File: src/rtl/mcycle_if.sv
// mcycle_if: request/response bundle between the Execute stage and the multi-cycle engine
//   master: start, flush, op (0 mul / 1 div), add, mc_long, op1..op3, wa3_in, wa5_in
//   slave:  busy, done, result1 (lo/quotient), result2 (hi/remainder), wa3_out, wa5_out, write_hi
interface mcycle_if #(parameter int WIDTH = 32);
    logic             start, flush, op, add, mc_long;
    logic [WIDTH-1:0] op1, op2, op3;
    logic [3:0]       wa3_in, wa5_in;
    logic             busy, done, write_hi;
    logic [WIDTH-1:0] result1, result2;
    logic [3:0]       wa3_out, wa5_out;
    modport master (
        output start, flush, op, add, mc_long, op1, op2, op3, wa3_in, wa5_in,
        input  busy, done, write_hi, result1, result2, wa3_out, wa5_out
    );
    modport slave (
        input  start, flush, op, add, mc_long, op1, op2, op3, wa3_in, wa5_in,
        output busy, done, write_hi, result1, result2, wa3_out, wa5_out
    );
endinterface

File: src/rtl/mcycle_unit.sv
// mcycle_unit: iterative shift-add multiply / restoring divide, one bit per cycle
//   clk_i  clock, rising edge
//   rst_ni asynchronous reset, active low
//   bus    mcycle_if.slave: operands, tags, start/flush in; busy/done, results, tags, write_hi out
module mcycle_unit #(parameter int WIDTH = 32) (
    input logic     clk_i,
    input logic     rst_ni,
    mcycle_if.slave bus
);
    localparam int CW = $clog2(WIDTH);
    typedef enum logic [1:0] {IDLE, RUN, DONE} state_t;
    state_t             state_q, state_d;
    logic [CW-1:0]      cnt_q, cnt_d;
    logic [2*WIDTH-1:0] p_q, p_d, step, fin, mul_step, div_step;
    logic [WIDTH-1:0]   opnd_q, opnd_d, acc_q, acc_d;
    logic [WIDTH-1:0]   res1_q, res1_d, res2_q, res2_d;
    logic               div_q, div_d, long_q, long_d, hi_q, hi_d;
    logic [3:0]         wa3c_q, wa3c_d, wa5c_q, wa5c_d, wa3o_q, wa3o_d, wa5o_q, wa5o_d;
    logic [WIDTH:0]     mul_sum, r_sh, r_new;
    logic               ge;
    // p_q holds {partial product, multiplier} for multiply, {remainder, dividend/quotient} for divide
    assign mul_sum  = {1'b0, p_q[2*WIDTH-1:WIDTH]} + (p_q[0] ? {1'b0, opnd_q} : '0);
    assign mul_step = {mul_sum, p_q[WIDTH-1:1]};
    assign r_sh     = p_q[2*WIDTH-1:WIDTH-1];
    assign ge       = r_sh >= {1'b0, opnd_q};
    assign r_new    = r_sh - (ge ? {1'b0, opnd_q} : '0);
    // a zero divisor always subtracts nothing: quotient all ones, remainder = dividend
    assign div_step = {r_new[WIDTH-1:0], p_q[WIDTH-2:0], ge};
    assign step     = div_q ? div_step : mul_step;
    // accumulate folded into the last step; non-long keeps the raw product high half
    assign fin      = step + {{WIDTH{1'b0}}, acc_q};
    always_comb begin
        state_d = state_q;
        cnt_d   = cnt_q;
        p_d     = p_q;
        opnd_d  = opnd_q;
        acc_d   = acc_q;
        div_d   = div_q;
        long_d  = long_q;
        wa3c_d  = wa3c_q;
        wa5c_d  = wa5c_q;
        res1_d  = res1_q;
        res2_d  = res2_q;
        wa3o_d  = wa3o_q;
        wa5o_d  = wa5o_q;
        hi_d    = hi_q;
        if (bus.flush)
            state_d = IDLE;
        else if (state_q == RUN) begin
            p_d   = step;
            cnt_d = cnt_q + 1'b1;
            if (cnt_q == CW'(WIDTH - 1)) begin
                state_d = DONE;
                res1_d  = fin[WIDTH-1:0];
                res2_d  = long_q ? fin[2*WIDTH-1:WIDTH] : step[2*WIDTH-1:WIDTH];
                wa3o_d  = wa3c_q;
                wa5o_d  = wa5c_q;
                hi_d    = long_q | div_q;
            end
        end else if (bus.start) begin
            state_d = RUN;
            cnt_d   = '0;
            div_d   = bus.op;
            long_d  = bus.mc_long & ~bus.op;
            opnd_d  = bus.op ? bus.op2 : bus.op1;
            p_d     = {{WIDTH{1'b0}}, bus.op ? bus.op1 : bus.op2};
            acc_d   = (bus.add & ~bus.op) ? bus.op3 : '0;
            wa3c_d  = bus.wa3_in;
            wa5c_d  = bus.wa5_in;
        end else
            state_d = IDLE;
    end
    always_ff @(posedge clk_i or negedge rst_ni) begin
        if (!rst_ni) begin
            state_q <= IDLE;
            cnt_q   <= '0;
            p_q     <= '0;
            opnd_q  <= '0;
            acc_q   <= '0;
            div_q   <= 1'b0;
            long_q  <= 1'b0;
            wa3c_q  <= '0;
            wa5c_q  <= '0;
            res1_q  <= '0;
            res2_q  <= '0;
            wa3o_q  <= '0;
            wa5o_q  <= '0;
            hi_q    <= 1'b0;
        end else begin
            state_q <= state_d;
            cnt_q   <= cnt_d;
            p_q     <= p_d;
            opnd_q  <= opnd_d;
            acc_q   <= acc_d;
            div_q   <= div_d;
            long_q  <= long_d;
            wa3c_q  <= wa3c_d;
            wa5c_q  <= wa5c_d;
            res1_q  <= res1_d;
            res2_q  <= res2_d;
            wa3o_q  <= wa3o_d;
            wa5o_q  <= wa5o_d;
            hi_q    <= hi_d;
        end
    end
    // combinational so the launch cycle itself stalls the pipe
    assign bus.busy     = (state_q == RUN) | bus.start;
    assign bus.done     = state_q == DONE;
    assign bus.result1  = res1_q;
    assign bus.result2  = res2_q;
    assign bus.wa3_out  = wa3o_q;
    assign bus.wa5_out  = wa5o_q;
    assign bus.write_hi = hi_q;
endmodule

File: src/flat_wrapper.sv
// flat-port wrapper written by rule: the top's interface ports become plain ports
module mcycle_unit_flat 
#(parameter int WIDTH = 32)
  (clk_i, rst_ni, bus_start, bus_flush, bus_op, bus_add, bus_mc_long, bus_op1, bus_op2, bus_op3, bus_wa3_in, bus_wa5_in, bus_busy, bus_done, bus_write_hi, bus_result1, bus_result2, bus_wa3_out, bus_wa5_out);
  mcycle_if #(.WIDTH(WIDTH)) bus_i ();
  input logic clk_i;
  input logic rst_ni;
  input wire logic [$bits(bus_i.start)-1:0] bus_start;
  input wire logic [$bits(bus_i.flush)-1:0] bus_flush;
  input wire logic [$bits(bus_i.op)-1:0] bus_op;
  input wire logic [$bits(bus_i.add)-1:0] bus_add;
  input wire logic [$bits(bus_i.mc_long)-1:0] bus_mc_long;
  input wire logic [$bits(bus_i.op1)-1:0] bus_op1;
  input wire logic [$bits(bus_i.op2)-1:0] bus_op2;
  input wire logic [$bits(bus_i.op3)-1:0] bus_op3;
  input wire logic [$bits(bus_i.wa3_in)-1:0] bus_wa3_in;
  input wire logic [$bits(bus_i.wa5_in)-1:0] bus_wa5_in;
  output wire logic [$bits(bus_i.busy)-1:0] bus_busy;
  output wire logic [$bits(bus_i.done)-1:0] bus_done;
  output wire logic [$bits(bus_i.write_hi)-1:0] bus_write_hi;
  output wire logic [$bits(bus_i.result1)-1:0] bus_result1;
  output wire logic [$bits(bus_i.result2)-1:0] bus_result2;
  output wire logic [$bits(bus_i.wa3_out)-1:0] bus_wa3_out;
  output wire logic [$bits(bus_i.wa5_out)-1:0] bus_wa5_out;
  assign bus_i.start = bus_start;
  assign bus_i.flush = bus_flush;
  assign bus_i.op = bus_op;
  assign bus_i.add = bus_add;
  assign bus_i.mc_long = bus_mc_long;
  assign bus_i.op1 = bus_op1;
  assign bus_i.op2 = bus_op2;
  assign bus_i.op3 = bus_op3;
  assign bus_i.wa3_in = bus_wa3_in;
  assign bus_i.wa5_in = bus_wa5_in;
  assign bus_busy = bus_i.busy;
  assign bus_done = bus_i.done;
  assign bus_write_hi = bus_i.write_hi;
  assign bus_result1 = bus_i.result1;
  assign bus_result2 = bus_i.result2;
  assign bus_wa3_out = bus_i.wa3_out;
  assign bus_wa5_out = bus_i.wa5_out;
  mcycle_unit #(.WIDTH(WIDTH)) u_core (.clk_i(clk_i), .rst_ni(rst_ni), .bus(bus_i));
endmodule
File: config.mk
export PLATFORM = asap7
export DESIGN_NAME = mcycle_unit_flat
export DESIGN_NICKNAME = d
export VERILOG_FILES = /design/src/rtl/mcycle_if.sv /design/src/rtl/mcycle_unit.sv /design/src/flat_wrapper.sv
export SDC_FILE = /design/constraint.sdc
export NUM_CORES = 1
export LEC_CHECK = 0
export BUFFER_PORTS_ARGS = -buffer_cell BUFx2_ASAP7_75t_R
export CAP_MARGIN = 30
export CORE_ASPECT_RATIO = 1.25
export CORE_UTILIZATION = 35
export CORNER = BC
export CTS_CLUSTER_SIZE = 16
export DETAILED_ROUTE_END_ITERATION = 10
export PLACE_DENSITY = 0.59
export SLEW_MARGIN = 40
export SYNTH_ARGS = -nofsm -noshare
export SYNTH_HDL_FRONTEND = slang
export SYNTH_SLANG_ARGS = --single-unit
File: constraint.sdc
# times in ps, capacitances in fF
create_clock -name clk_i -period 990 [get_ports clk_i]
set_input_delay 198 -clock clk_i [delete_from_list [all_inputs] [get_ports clk_i]]
set_output_delay 198 -clock clk_i [all_outputs]
set_load 0.5 [all_outputs]
Word level (Yosys, flattened, before mapping)
Cells that the tools add are included.

Bits in registers: 218. Input bits: 111. Output and inout bits: 75. Logic and storage cells: 49.

$add $sub $neg: 4. Order comparisons: 1. Equality and inequality tests: 4. Multiplexer cells: 15. Bitwise operators: 7. Reductions and logical operators: 4.

Operator list (number): 2-to-1 mux 32 bit (6); 2-to-1 mux 64 bit (3); adder 64 x 32 -> 64 bit (1); adder 32 x 32 -> 33 bit (1); >= comparator 33 x 32 -> 1 bit (1); subtractor 32 bit (1); 2-to-1 mux 5 bit (2); 2-to-1 mux 2 bit (3); AND reduction 3 bit (2); adder 5 x 1 -> 5 bit (second input constant) (1); == test 5 bit (second input constant) (1); != test 3 bit (second input constant) (1); inverter 1 bit (3); bitwise AND 1 bit (2); == test 2 x 1 -> 1 bit (second input constant) (1); == test 2 bit (second input constant) (1); OR 1 bit (2); AND reduction 2 bit (1); nonzero test 2 bit (1); 2-to-1 mux 1 bit (1).

Depth between registers and ports, before layout
Gate-level depths: netlist (run 1).

Depth in word-level cells: 6. Mapped depth: 28. Mapped depth without buffers: 25.

Least setup slack after synthesis (run 1)
Ideal clock, no wire load.

Path type: flip-flop to flip-flop. From: register u_core.p_q[52]. To: register u_core.res2_q[28] (netlist: u_core.bus.result2[28]). Library setup time: 14.7 ps. Arrival: 654.4 ps. Data required time: 975.3 ps. Setup slack: 320.9 ps. Cell stages (with the launch flop): 28. Path through: DFFASRHQNx1 > XNOR2x1 > AND4x1 > OA211x2 > AO211x2 > OA21x2 > BUFx6f > OR4x1 > BUFx6f > BUFx2 > BUFx2 > AND3x1 > INVx1 > FAx1 > OA21x2 > OA21x2 > OA31x2 > AO221x1 > BUFx6f > AOI211x1 > OA211x2 > OR4x1 > OA211x2 > OR4x1 > OR3x1 > OR5x1 > XOR2x2 > OA21x2.

Word-level cells in the longest chain between the ends: 6.

RTL lines: from (decl) (line mcycle_unit.sv:14) `logic [2*WIDTH-1:0] p_q, p_d, step, fin, mul_step, div_step;`; from (signal assigned) (line mcycle_unit.sv:92) `p_q <= p_d;`; >= comparator 33 x 32 -> 1 bit (line mcycle_unit.sv:25) `assign ge = r_sh >= {1'b0, opnd_q};`; 2-to-1 mux 32 bit (line mcycle_unit.sv:26) `assign r_new = r_sh - (ge ? {1'b0, opnd_q} : '0);`; subtractor 32 bit (line mcycle_unit.sv:26); 2-to-1 mux 64 bit * (line mcycle_unit.sv:29) `assign step = div_q ? div_step : mul_step;`; adder 64 x 32 -> 64 bit (line mcycle_unit.sv:31) `assign fin = step + {{WIDTH{1'b0}}, acc_q};`; 2-to-1 mux 32 bit * (line mcycle_unit.sv:55) `res2_d = long_q ? fin[2*WIDTH-1:WIDTH] : step[2*WIDTH-1:WIDTH];`; to (signal assigned) (line mcycle_unit.sv:100) `res2_q <= res2_d;`; to (decl) (line mcycle_unit.sv:16) `logic [WIDTH-1:0] res1_q, res1_d, res2_q, res2_d;`.

Mark *: on every way between the ends. The rest lies on a longest branch, timed or not. A chain may end at the register's enable or synchronous reset.

Final worst setup path (run 1)
From: register u_core.p_q[61]. To: register u_core.res2_q[28] (netlist: u_core.bus.result2[28]).

The elaborated chain is that of the path after synthesis.

==> metrics.cfg, run 1 <==
[status]
outcome = completed

[final_layout]
ff_latch_area_sq_um = 82.6
multi_input_comb_area_sq_um = 212
num-fill-cells = 4826
final_core_util = 0.382
layout-area-overhead-vs-synth_pct = 8.70
layout.cells.non_filler = 3142
antenna-diode-count = 0
final_layout_net_count = 2940
layout-drive-gt1-share = 0.349

[yosys]
mean_post_synth_cell_area_sq_um = 0.125
synth_seq_area_share = 0.257
ys_warn_count = 1
synth_commonest_cells = INVx1 (262), AO21x1 (244), NAND2x1 (226), DFFASRHQNx1 (218), AND2x2 (175)
synthTopCellsByArea = DFFASRHQNx1 (26%), XNOR2x2 (8.6%), AO21x1 (6.6%)
yosys.area.top_type = DFFASRHQNx1
postSynth.topFlopCell = DFFASRHQNx1
async_set_reset_flop_share_out_of_synthesis = 1.00
netlist.area_leader.share = 0.257
synth.cell_area_sq_um = 321
number_of_unique_standard_cell_types_used_by_synthesis = 48
ys_seq_elements = 218
post-synth-top-count-cell = INVx1
syn-instance-count = 2565

[sta]
fmax_mhz = 1250
maxSlewViolCount = 0
tns_ps = 0
grt_setup_unrepaired = no
fin_worst_skew_ps = 6.72
timing.max_slew.rel_slack = 0.382
finalSetupViolations = 0
final.hold.worst_slack_ps = 40.3
finalHoldViolations = 0
min_tclk_post_route_ps = 800
worst_pin_slew_ps = 198
final_period_utilization = 0.808

[power]
power_leakage_nw = 203
p_seq_frac = 0.168
p_int_mw = 1.54
swShare = 0.490
pwr-share-clk = 0.095
total_switching_power_mw = 1.48
pwr-share-comb = 0.738
power_mw = 3.02
vdd_ir_drop_max_mv = 2.75
pwr_dens_nw_per_um2 = 8660

[critical_path]
cp-end-kind = flop
timing.critical_path.slowest_stage_cell = DFFASRHQNx1
criticalPathCategory = flop to flop
cp_data_arrival_time_ps = 853
timing.rr.start = u_core.p_q[61]
reg2reg_setup_slack_ps = 190
crit_path_start = u_core.p_q[61]
critical_path_required_ps = 1042
critical_path.max_fanout = 44
r2r_end = u_core.bus.result2[28]
worst_path_largest_cell_delay_ps = 69
crit_path_cell_trace = INVx1 -> AO22x1 -> OR4x1 -> OR3x2 -> NAND2x2 -> OR2x2 -> AND3x1 -> INVx1 -> FAx1 -> OA21x2 -> OA21x2 -> OA31x2 -> AO221x1 -> AOI211x1 -> OA211x2 -> OR4x1 -> OA211x2 -> OR4x1 -> OR3x1 -> OR5x1 -> XOR2x2 -> OA21x2
r2r_worst_path_depth = 22
worstSetupEndpoint = u_core.bus.result2[28]
setup.worst_path.start_class = flop

[detailed_routing]
antenna_violating_nets_post_route = 0
wl_per_cell_microns = 2.93
routed_via_density = 8.00
number_of_search_and_repair_iterations_in_the_first_detailed_routing_pass = 4
routed_wire_length_mm = 9.20
num_vias = 25100
drt_first_iter_violations = 523
drcViolationCount = 0

[die]
design.die.area_sq_um = 1040
die_x_microns = 29.1
core-area_sq_um = 913
io_pins = 186
rows = 125
die_height_microns = 35.9
start_util = 0.352

[clock_tree]
ctsHtreeMaxLevel = 1
clock_path_buffers = 3
clk_root_buffer_cell = BUFx8
clk_latency_ps = 68
cts-hold-fix-buffers = 0
tritoncts = built
numCtsBuffers = 17
clock_sinks = 218
cts_repair_resize_count = 0
path_clk_slew_ps = 11
cts_setup_buffers = 0

[placed_design]
number_of_placed_cells_counting_well_taps = 3112
detailedPlacementHpwl_mm = 6.98
gp_routability_congestion = 0.601
portBuffers = 185

[job]
max_cap_violations = 0

[global_route]
grt-ovfl-total = 0
via_count_of_the_first_global_routing_pass = 21500
globalRouteTotalUtil = 0.102
grt_pass1_wl_mm = 13.2
grt_start_max_net_pins = 92

[hold_path]
min-delay-path-class = flop to flop

==> worst min-delay path by stage <==
stage                             start                   to  slack (ps)  cells after the start
floorplan           u_core.bus.write_hi  u_core.bus.write_hi          38                      1
global placement    u_core.bus.write_hi  u_core.bus.write_hi          40                      1
global route        u_core.bus.write_hi  u_core.bus.write_hi          42                      1
finish              u_core.bus.write_hi  u_core.bus.write_hi          40                      1
detailed placement  u_core.bus.write_hi  u_core.bus.write_hi          40                      1
CTS                 u_core.bus.write_hi  u_core.bus.write_hi          40                      1
==> through the flow <==
step | worst slack, ps | cell area (sq um)
final | 190 | 349
after global routing | 178 | 349
after CTS | 209 | 347
after detailed placement | 214 | 341
after global placement | 221 | 340
after floorplan | 321 | 331
==> cell families (layout without fill, tap and decap cells) <==
kind of cell | count (synthesis) | after routing | synth area share
AOI/OAI and AO/OA | 780 | 780 | 0.291
other | 1 | 218 | 0.000136
and+or+nand+nor | 840 | 840 | 0.238
xor gates and xnor gates | 209 | 209 | 0.105
DFF | 218 | 218 | 0.257
buffers and inverters | 451 | 498 | 0.0816
adders and majority gates | 66 | 66 | 0.0277
==> layer usage <==
metal	vias to the layer above	GRT usage	wire length, microns
M4	192	0.0171	705
M7	-	0	0
M3	1443	0.230	4870
M2	14400	0.221	3310
M1	9120	-	-
M6	0	0	0
M5	0	0.0227	316
==> cell type report <==
class	count	area share
Clock buffer	21	0.0158
Clock inverter	1	0.000418
Inverter	265	0.0335
Multi-Input combinational cell	1895	0.609
Sequential cell	218	0.237
Tap cell	313	0.0262
Tie cell	218	0.0273
Timing Repair Buffer	211	0.0514
==> state kept, by name, indices dropped and copies added (netlist names) <==
| name | count |
|---|---|
| u_core.cnt_q | 5 |
| u_core.p_q | 64 |
| u_core.wa5c_q | 4 |
| u_core.bus.write_hi | 1 |
| u_core.div_q | 1 |
| u_core.bus.result1 | 32 |
| u_core.opnd_q | 32 |
| u_core.bus.result2 | 32 |
| u_core.long_q | 1 |
| u_core.bus.wa5_out | 4 |
| u_core.state_q | 2 |
| u_core.bus.wa3_out | 4 |
| u_core.wa3c_q | 4 |
| u_core.acc_q | 32 |
==> worst max-delay path, delay by kind of cell, from the launching register on <==
kind                     cells  cell delay, ps
AND/OR/NAND/NOR              9             309
flip-flops                   1              69
XOR/XNOR                     1              25
AO/OA/AOI/OAI                9             267
buffers and inverters        2              40
adder cells (fa/ha/maj)      1              29
==> cell usage in the layout (no fill, tap or decap), types with 11 or more instances in the layout <==
cell / n
AND2x2: 175
AND3x1: 110
AND4x1: 30
AO211x2: 12
AO21x1: 244
AO221x1: 16
AO22x1: 19
AO31x2: 27
AO32x1: 26
AOI211x1: 36
AOI21x1: 75
AOI22x1: 18
BUFx16f: 21
BUFx2: 186
BUFx3: 12
DFFASRHQNx1: 218
INVx1: 260
MAJx2: 63
NAND2x1: 224
NOR2x1: 114
OA211x2: 99
OA21x2: 97
OAI21x1: 45
OAI22x1: 39
OR2x2: 46
OR3x1: 67
OR4x1: 34
OR5x1: 11
TIEHIx1: 218
XNOR2x2: 172
XOR2x2: 31
==> power groups by stage <==
stage | sequential, mW | clock, mW | combinational, mW
after detailed placement | 0.511 | 0 | 2.20
final | 0.507 | 0.286 | 2.23
after global placement | 0.513 | 0 | 2.20
after floorplan | 0.385 | 0 | 2.05
after global routing | 0.514 | 0.300 | 2.29
after CTS | 0.506 | 0.290 | 2.21
Note: power is estimated with default switching activity, not from simulation.
==> run 2, diff against run 1 <==
Clock period 990 ps to 806 ps, I/O delays scaled along.
==> run 2 against run 1 <==
Against the previous run:
- combinational power rose by 25%
- clock-buffer cell count decreased by 2
- power rose by 23%
- critical path type unchanged
- global-route usage shrank 0.13 points
==> metrics.cfg, run 2 (synthesis gave the netlist of run 1 again) <==
[clock_tree]
clock_path_buffers = 3  ; unchanged
cts_repair_resize_count = 0  ; unchanged
path_clk_slew_ps = 12  ; about the same
clock_sinks = 218  ; unchanged
tritoncts = built
numCtsBuffers = 17  ; unchanged
cts-hold-fix-buffers = 0  ; unchanged
ctsHtreeMaxLevel = 1  ; unchanged
cts_setup_buffers = 0  ; unchanged
clk_root_buffer_cell = BUFx8
clk_latency_ps = 71  ; +3 ps

[critical_path]
critical_path.max_fanout = 14  ; -68%
setup.worst_path.start_class = flop
critical_path_required_ps = 859  ; -183 ps
cp_data_arrival_time_ps = 787  ; -65 ps
cp-end-kind = flop
criticalPathCategory = flop to flop

[sta]
finalHoldViolations = 0  ; unchanged
final_period_utilization = 0.911  ; +0.103
finalSetupViolations = 0  ; unchanged
maxSlewViolCount = 0  ; unchanged
fmax_mhz = 1360  ; +9.0%
fin_worst_skew_ps = 8.23  ; +1.51 ps
grt_setup_unrepaired = no
tns_ps = 0  ; unchanged
timing.max_slew.rel_slack = 0.450  ; +0.0682
min_tclk_post_route_ps = 734  ; -66.1 ps
worst_pin_slew_ps = 176  ; -21.8 ps

[final_layout]
largest_register_ffs = 64  ; unchanged
final_cell_mix = INVx1 (260), AO21x1 (244), NAND2x1 (225)
antenna-diode-count = 0  ; unchanged
registers.top_by_ff_count = u_core.p_q
final_common_cell = INVx1
final_layout_net_count = 2957  ; +0.58%
layout-drive-gt1-share = 0.352  ; +0.00308
layout-area-overhead-vs-synth_pct = 9.07
final_core_util = 0.384  ; +0.00131

[detailed_routing]
num_vias = 25000  ; -0.60%
m3_length_mm = 4.79  ; -1.6%
m4WireLength_microns = 628  ; -11%
routed_via_density = 7.92  ; -1.1%
number_of_search_and_repair_iterations_in_the_first_detailed_routing_pass = 6  ; +2
routed_wire_length_mm = 9.05  ; -1.7%
drt_first_iter_violations = 558  ; +6.7%
wl_per_cell_microns = 2.87  ; -2.2%
antenna_violating_nets_post_route = 0  ; unchanged
wirelength_m2_mm = 3.27  ; -1.2%
drcViolationCount = 0  ; unchanged

[job]
max_cap_violations = 0  ; unchanged

[die]
die_x_microns = 29.1  ; unchanged
design.die.area_sq_um = 1040  ; unchanged
rows = 125  ; unchanged
die_height_microns = 35.9  ; unchanged
start_util = 0.352  ; unchanged
core-area_sq_um = 913  ; unchanged
io_pins = 186  ; unchanged

[power]
pwr-share-comb = 0.749  ; +0.011
power_leakage_nw = 205  ; +0.87%
total_switching_power_mw = 1.81  ; +22%
swShare = 0.487  ; -0.00278
p_int_mw = 1.90  ; +23%
vdd_ir_drop_max_mv = 2.63  ; -4.5%
pwr_dens_nw_per_um2 = 10600  ; +22%
power_mw = 3.71  ; +23%
p_seq_frac = 0.156  ; -0.012
pwr-share-clk = 0.096  ; about the same

[status]
outcome = completed

[placed_design]
detailedPlacementHpwl_mm = 6.97  ; -0.25%
portBuffers = 185  ; unchanged
gp_routability_congestion = 0.598  ; -0.58%

[global_route]
grt_pass1_wl_mm = 13.1  ; -0.56%
via_count_of_the_first_global_routing_pass = 21700  ; +0.80%
grt_start_max_net_pins = 84  ; -8.7%
grt-ovfl-total = 0  ; unchanged
globalRouteTotalUtil = 0.101  ; -0.00135

[hold_path]
min-delay-path-class = flop to flop

-- run 2: cell types whose count changed in the layout (fill, tap and decap cells not counted), moves of 2 or more --
cell,before,now
BUFx2,186,184
BUFx12,0,3
BUFx8,5,3
BUFx6f,6,4
BUFx3,12,31
-- run 2: critical path, cell delays in order (launching register included) --
cell	delay [ps]
DFFASRHQNx1	78
XNOR2x2	33
AND4x1	29
AND5x1	30
AOI211x1	12
AO21x1	24
AO21x1	51
NAND2x1	28
OAI21x1	15
NOR2x1	21
FAx1	27
MAJx2	29
MAJx2	22
MAJx2	23
MAJx2	24
OAI21x1	15
AO21x1	25
AO21x1	26
AO221x1	22
AOI221x1	20
MAJx2	26
MAJx2	29
OR4x1	34
OR3x1	24
XOR2x2	25
OA21x2	14
-- run 2: final timing paths --
| kind | startpoint | endpoint | slack (ps) | depth (start not counted) |
|---|---|---|---|---|
| min in group asynchronous | rst_ni | u_core.acc_q[9] | 94 | 1 |
| hold reg to reg | u_core.bus.write_hi | u_core.bus.write_hi | 40 | 1 |
| setup / recovery | u_core.p_q[37] | u_core.bus.result2[22] | 72 | 25 |
| max in group asynchronous | rst_ni | u_core.bus.result2[17] | 540 | 4 |
| setup reg to reg | u_core.p_q[37] | u_core.bus.result2[22] | 72 | 25 |
| hold / removal | u_core.bus.write_hi | u_core.bus.write_hi | 40 | 1 |
-- run 2: layout make-up --
class	count	area, sq um
Clock inverter	1	0.146
Clock buffer	19	5.48
Timing Repair Buffer	228	19.2
Tie cell	218	9.54
Tap cell	313	9.13
Inverter	265	11.7
Fill cell	4718	563
Sequential cell	218	82.6
Multi-Input combinational cell	1895	212
-- run 2: per-stage QoR --
stage                     setup WS (ps)  cells  area [sq um]  hold WS (ps)
after detailed placement           82.2   3134           344          39.9
final                              71.8   3157           350          39.8
after global routing               51.3   3157           350          42.2
after floorplan                     137   2782           331          38.1
after CTS                          77.7   3154           349          40.2
after global placement             83.9   3127           342          40.2
-- run 2: per-layer routing --
layer | up-vias | GRT usage | share of wire
M7 | - | 0 | 0
M5 | 2 | 0.0263 | 0.039
M3 | 1327 | 0.224 | 0.53
M1 | 9145 | - | -
M4 | 184 | 0.0150 | 0.069
M2 | 14300 | 0.219 | 0.36
M6 | 0 | 0 | 0
-- run 2: power by group through the flow --
| stage | Sequential (mW) | Combinational (mW) | Clock (mW) |
|---|---|---|---|
| 2_1_floorplan | 0.473 | 2.52 | 0 |
| 3_3_place_gp | 0.583 | 2.76 | 0 |
| 3_5_place_dp | 0.584 | 2.76 | 0 |
| 4_1_cts | 0.577 | 2.76 | 0.357 |
| 5_1_grt | 0.587 | 2.87 | 0.369 |
| 6_report | 0.578 | 2.78 | 0.355 |
==> run 3, diff against run 2 <==
Settings changed: RECOVER_POWER from default to 50.
==> run 3 against run 2 <==
Against the previous run:
- the flow now finishes with violations (capacitance limit, slew limit)
- worst hold slack is essentially flat
- cell area shrank 0.30%
- clock-buffer cell count is the same
- worst setup slack lost 0.87 ps
- sequential power is essentially flat
- critical path type unchanged
- critical endpoint unchanged
==> metrics.cfg, run 3 (synthesis gave the netlist of run 1 again) <==
[status]
outcome = finished, violations left
violations = capacitance limit, slew limit

[global_route]
grt_pass1_wl_mm = 13.1  ; unchanged
globalRouteTotalUtil = 0.101  ; unchanged
grt-ovfl-total = 0  ; unchanged
via_count_of_the_first_global_routing_pass = 21700  ; unchanged
grt_start_max_net_pins = 84  ; unchanged

[die]
rows = 125  ; unchanged
design.die.area_sq_um = 1040  ; unchanged
io_pins = 186  ; unchanged
die_height_microns = 35.9  ; unchanged
die_x_microns = 29.1  ; unchanged
core-area_sq_um = 913  ; unchanged
start_util = 0.352  ; unchanged

[critical_path]
buffer_and_inverter_count_on_the_worst_path = 0  ; unchanged
timing.critical_path.slowest_stage_cell = DFFASRHQNx1
criticalPathCategory = flop to flop
worst_path_largest_cell_delay_ps = 78  ; about the same
cp_data_arrival_time_ps = 789  ; +2 ps
cp-end-kind = flop
critical_path.max_fanout = 14  ; unchanged
timing.rr.start = u_core.p_q[37]
r2r_end = u_core.bus.result2[22]
critical_path_required_ps = 860  ; about the same
reg2reg_setup_slack_ps = 71  ; about the same
setup.worst_path.start_class = flop
crit_path_leading_delay_family = compound AO/OA/AOI/OAI gates
r2r_worst_path_depth = 25  ; unchanged
cp_common_cell = MAJx2

[final_layout]
final_cell_mix = INVx1 (260), AO21x1 (244), NAND2x1 (226)
final_common_cell = INVx1
fin_area_sq_um = 349  ; -0.30%
largest_register_ffs = 64  ; unchanged
num-fill-cells = 4731  ; +0.28%
antenna-diode-count = 0  ; unchanged
layout-area-overhead-vs-synth_pct = 8.74
layout-drive-gt1-share = 0.352  ; -0.000703
registers.top_by_ff_count = u_core.p_q
final_layout_net_count = 2957  ; unchanged

[clock_tree]
cts-hold-fix-buffers = 0  ; unchanged
path_clk_slew_ps = 13  ; about the same
clock_sinks = 218  ; unchanged
clk_root_buffer_cell = BUFx8
ctsHtreeMaxLevel = 1  ; unchanged
numCtsBuffers = 17  ; unchanged
cts_repair_resize_count = 0  ; unchanged
clock_path_buffers = 3  ; unchanged
tritoncts = built
cts_setup_buffers = 0  ; unchanged
clk_latency_ps = 70  ; about the same

[sta]
fmax_mhz = 1360  ; -0.12%
worst_pin_slew_ps = 450  ; +274 ps
finalSetupViolations = 0  ; unchanged
min_tclk_post_route_ps = 735  ; +0.871 ps
grt_setup_unrepaired = no
tns_ps = 0  ; unchanged
finalHoldViolations = 0  ; unchanged
layout_setup_ws_ps = 70.9  ; -0.871 ps
maxSlewViolCount = 84  ; +84
timing.max_slew.rel_slack = -0.407  ; -0.857
final.hold.worst_slack_ps = 39.8  ; +0.00670 ps
final_period_utilization = 0.912  ; +0.00108
fin_worst_skew_ps = 7.65  ; -0.587 ps

[placed_design]
portBuffers = 185  ; unchanged
cell_area_reported_after_detailed_placement_sq_um = 344  ; unchanged
detailedPlacementHpwl_mm = 6.97  ; unchanged
place_worst_setup_slack_ps = 82.2  ; unchanged
gp_routability_congestion = 0.598  ; unchanged

[detailed_routing]
routed_via_density = 7.92  ; about the same
num_vias = 25000  ; +0.080%
wl_per_cell_microns = 2.87  ; +0.17%
drt_first_iter_violations = 550  ; -1.4%
routed_wire_length_mm = 9.06  ; +0.17%
number_of_search_and_repair_iterations_in_the_first_detailed_routing_pass = 4  ; -2
drcViolationCount = 0  ; unchanged
antenna_violating_nets_post_route = 0  ; unchanged

[power]
power_leakage_nw = 204  ; -0.69%
pwr_dens_nw_per_um2 = 10600  ; +0.33%
vdd_ir_drop_max_mv = 2.62  ; -0.29%

[hold_path]
worstHoldStart = u_core.bus.write_hi
hold_end = u_core.bus.write_hi
hold-path-cell-count = 1  ; unchanged
min-delay-path-class = flop to flop

[job]
max_cap_violations = 1  ; +1

-- run 3: changes by cell type in the layout (fill, tap and decap cells not counted), moves of 2 or more --
| cell | change |
|---|---|
| BUFx3 | -4 |
| BUFx2 | +10 |
| BUFx6f | -2 |
| BUFx16f | -2 |
-- run 3: cell type report --
type                       instances  area (sq um)  area share
clock buffer                      19          5.48      0.0157
clock inverter                     1         0.146    0.000418
inverter                         265          11.7      0.0335
sequential                       218          82.6       0.237
tap                              313          9.13      0.0261
multi-input combinational       1895           212       0.608
timing repair buffer             228          18.3      0.0525
tie                              218          9.54      0.0273
-- run 3: worst max-delay path by stage --
| stage | startpoint | endpoint | cells after the start |
|---|---|---|---|
| 3_5_place_dp | u_core.p_q[37] | u_core.bus.result2[22] | 25 |
| 3_3_place_gp | u_core.p_q[37] | u_core.bus.result2[22] | 25 |
| 6_report | u_core.p_q[37] | u_core.bus.result2[22] | 25 |
| 4_1_cts | u_core.p_q[37] | u_core.bus.result2[22] | 25 |
| 2_1_floorplan | u_core.p_q[52] | u_core.bus.result2[28] | 27 |
| 5_1_grt | u_core.p_q[37] | u_core.bus.result2[22] | 25 |
-- run 3: stage by stage --
stage | cells | total power, mW | utilization
2_1_floorplan | 2782 | 3.00 | -
3_3_place_gp | 3127 | 3.34 | 0.374
3_5_place_dp | 3134 | 3.34 | 0.376
4_1_cts | 3154 | 3.70 | 0.382
5_1_grt | 3157 | 3.82 | 0.382
6_report | 3157 | 3.71 | 0.382
-- run 3: where the power goes --
part | leakage, nW | switching (mW) | internal (mW) | total, mW
logic | 174 | 1.48 | 1.30 | 2.78
registers | 24.3 | 0.167 | 0.411 | 0.578
clock network | 5.61 | 0.161 | 0.194 | 0.355
total | 204 | 1.81 | 1.90 | 3.71
-- run 3: metal layers --
| layer | global-route usage | vias up | routed length (microns) |
|---|---|---|---|
| M7 | 0 | - | 1 |
| M6 | 0 | 4 | 2 |
| M5 | 0.0263 | 8 | 355 |
| M4 | 0.0150 | 196 | 618 |
| M3 | 0.224 | 1326 | 4800 |
| M2 | 0.219 | 14300 | 3280 |
| M1 | - | 9147 | - |
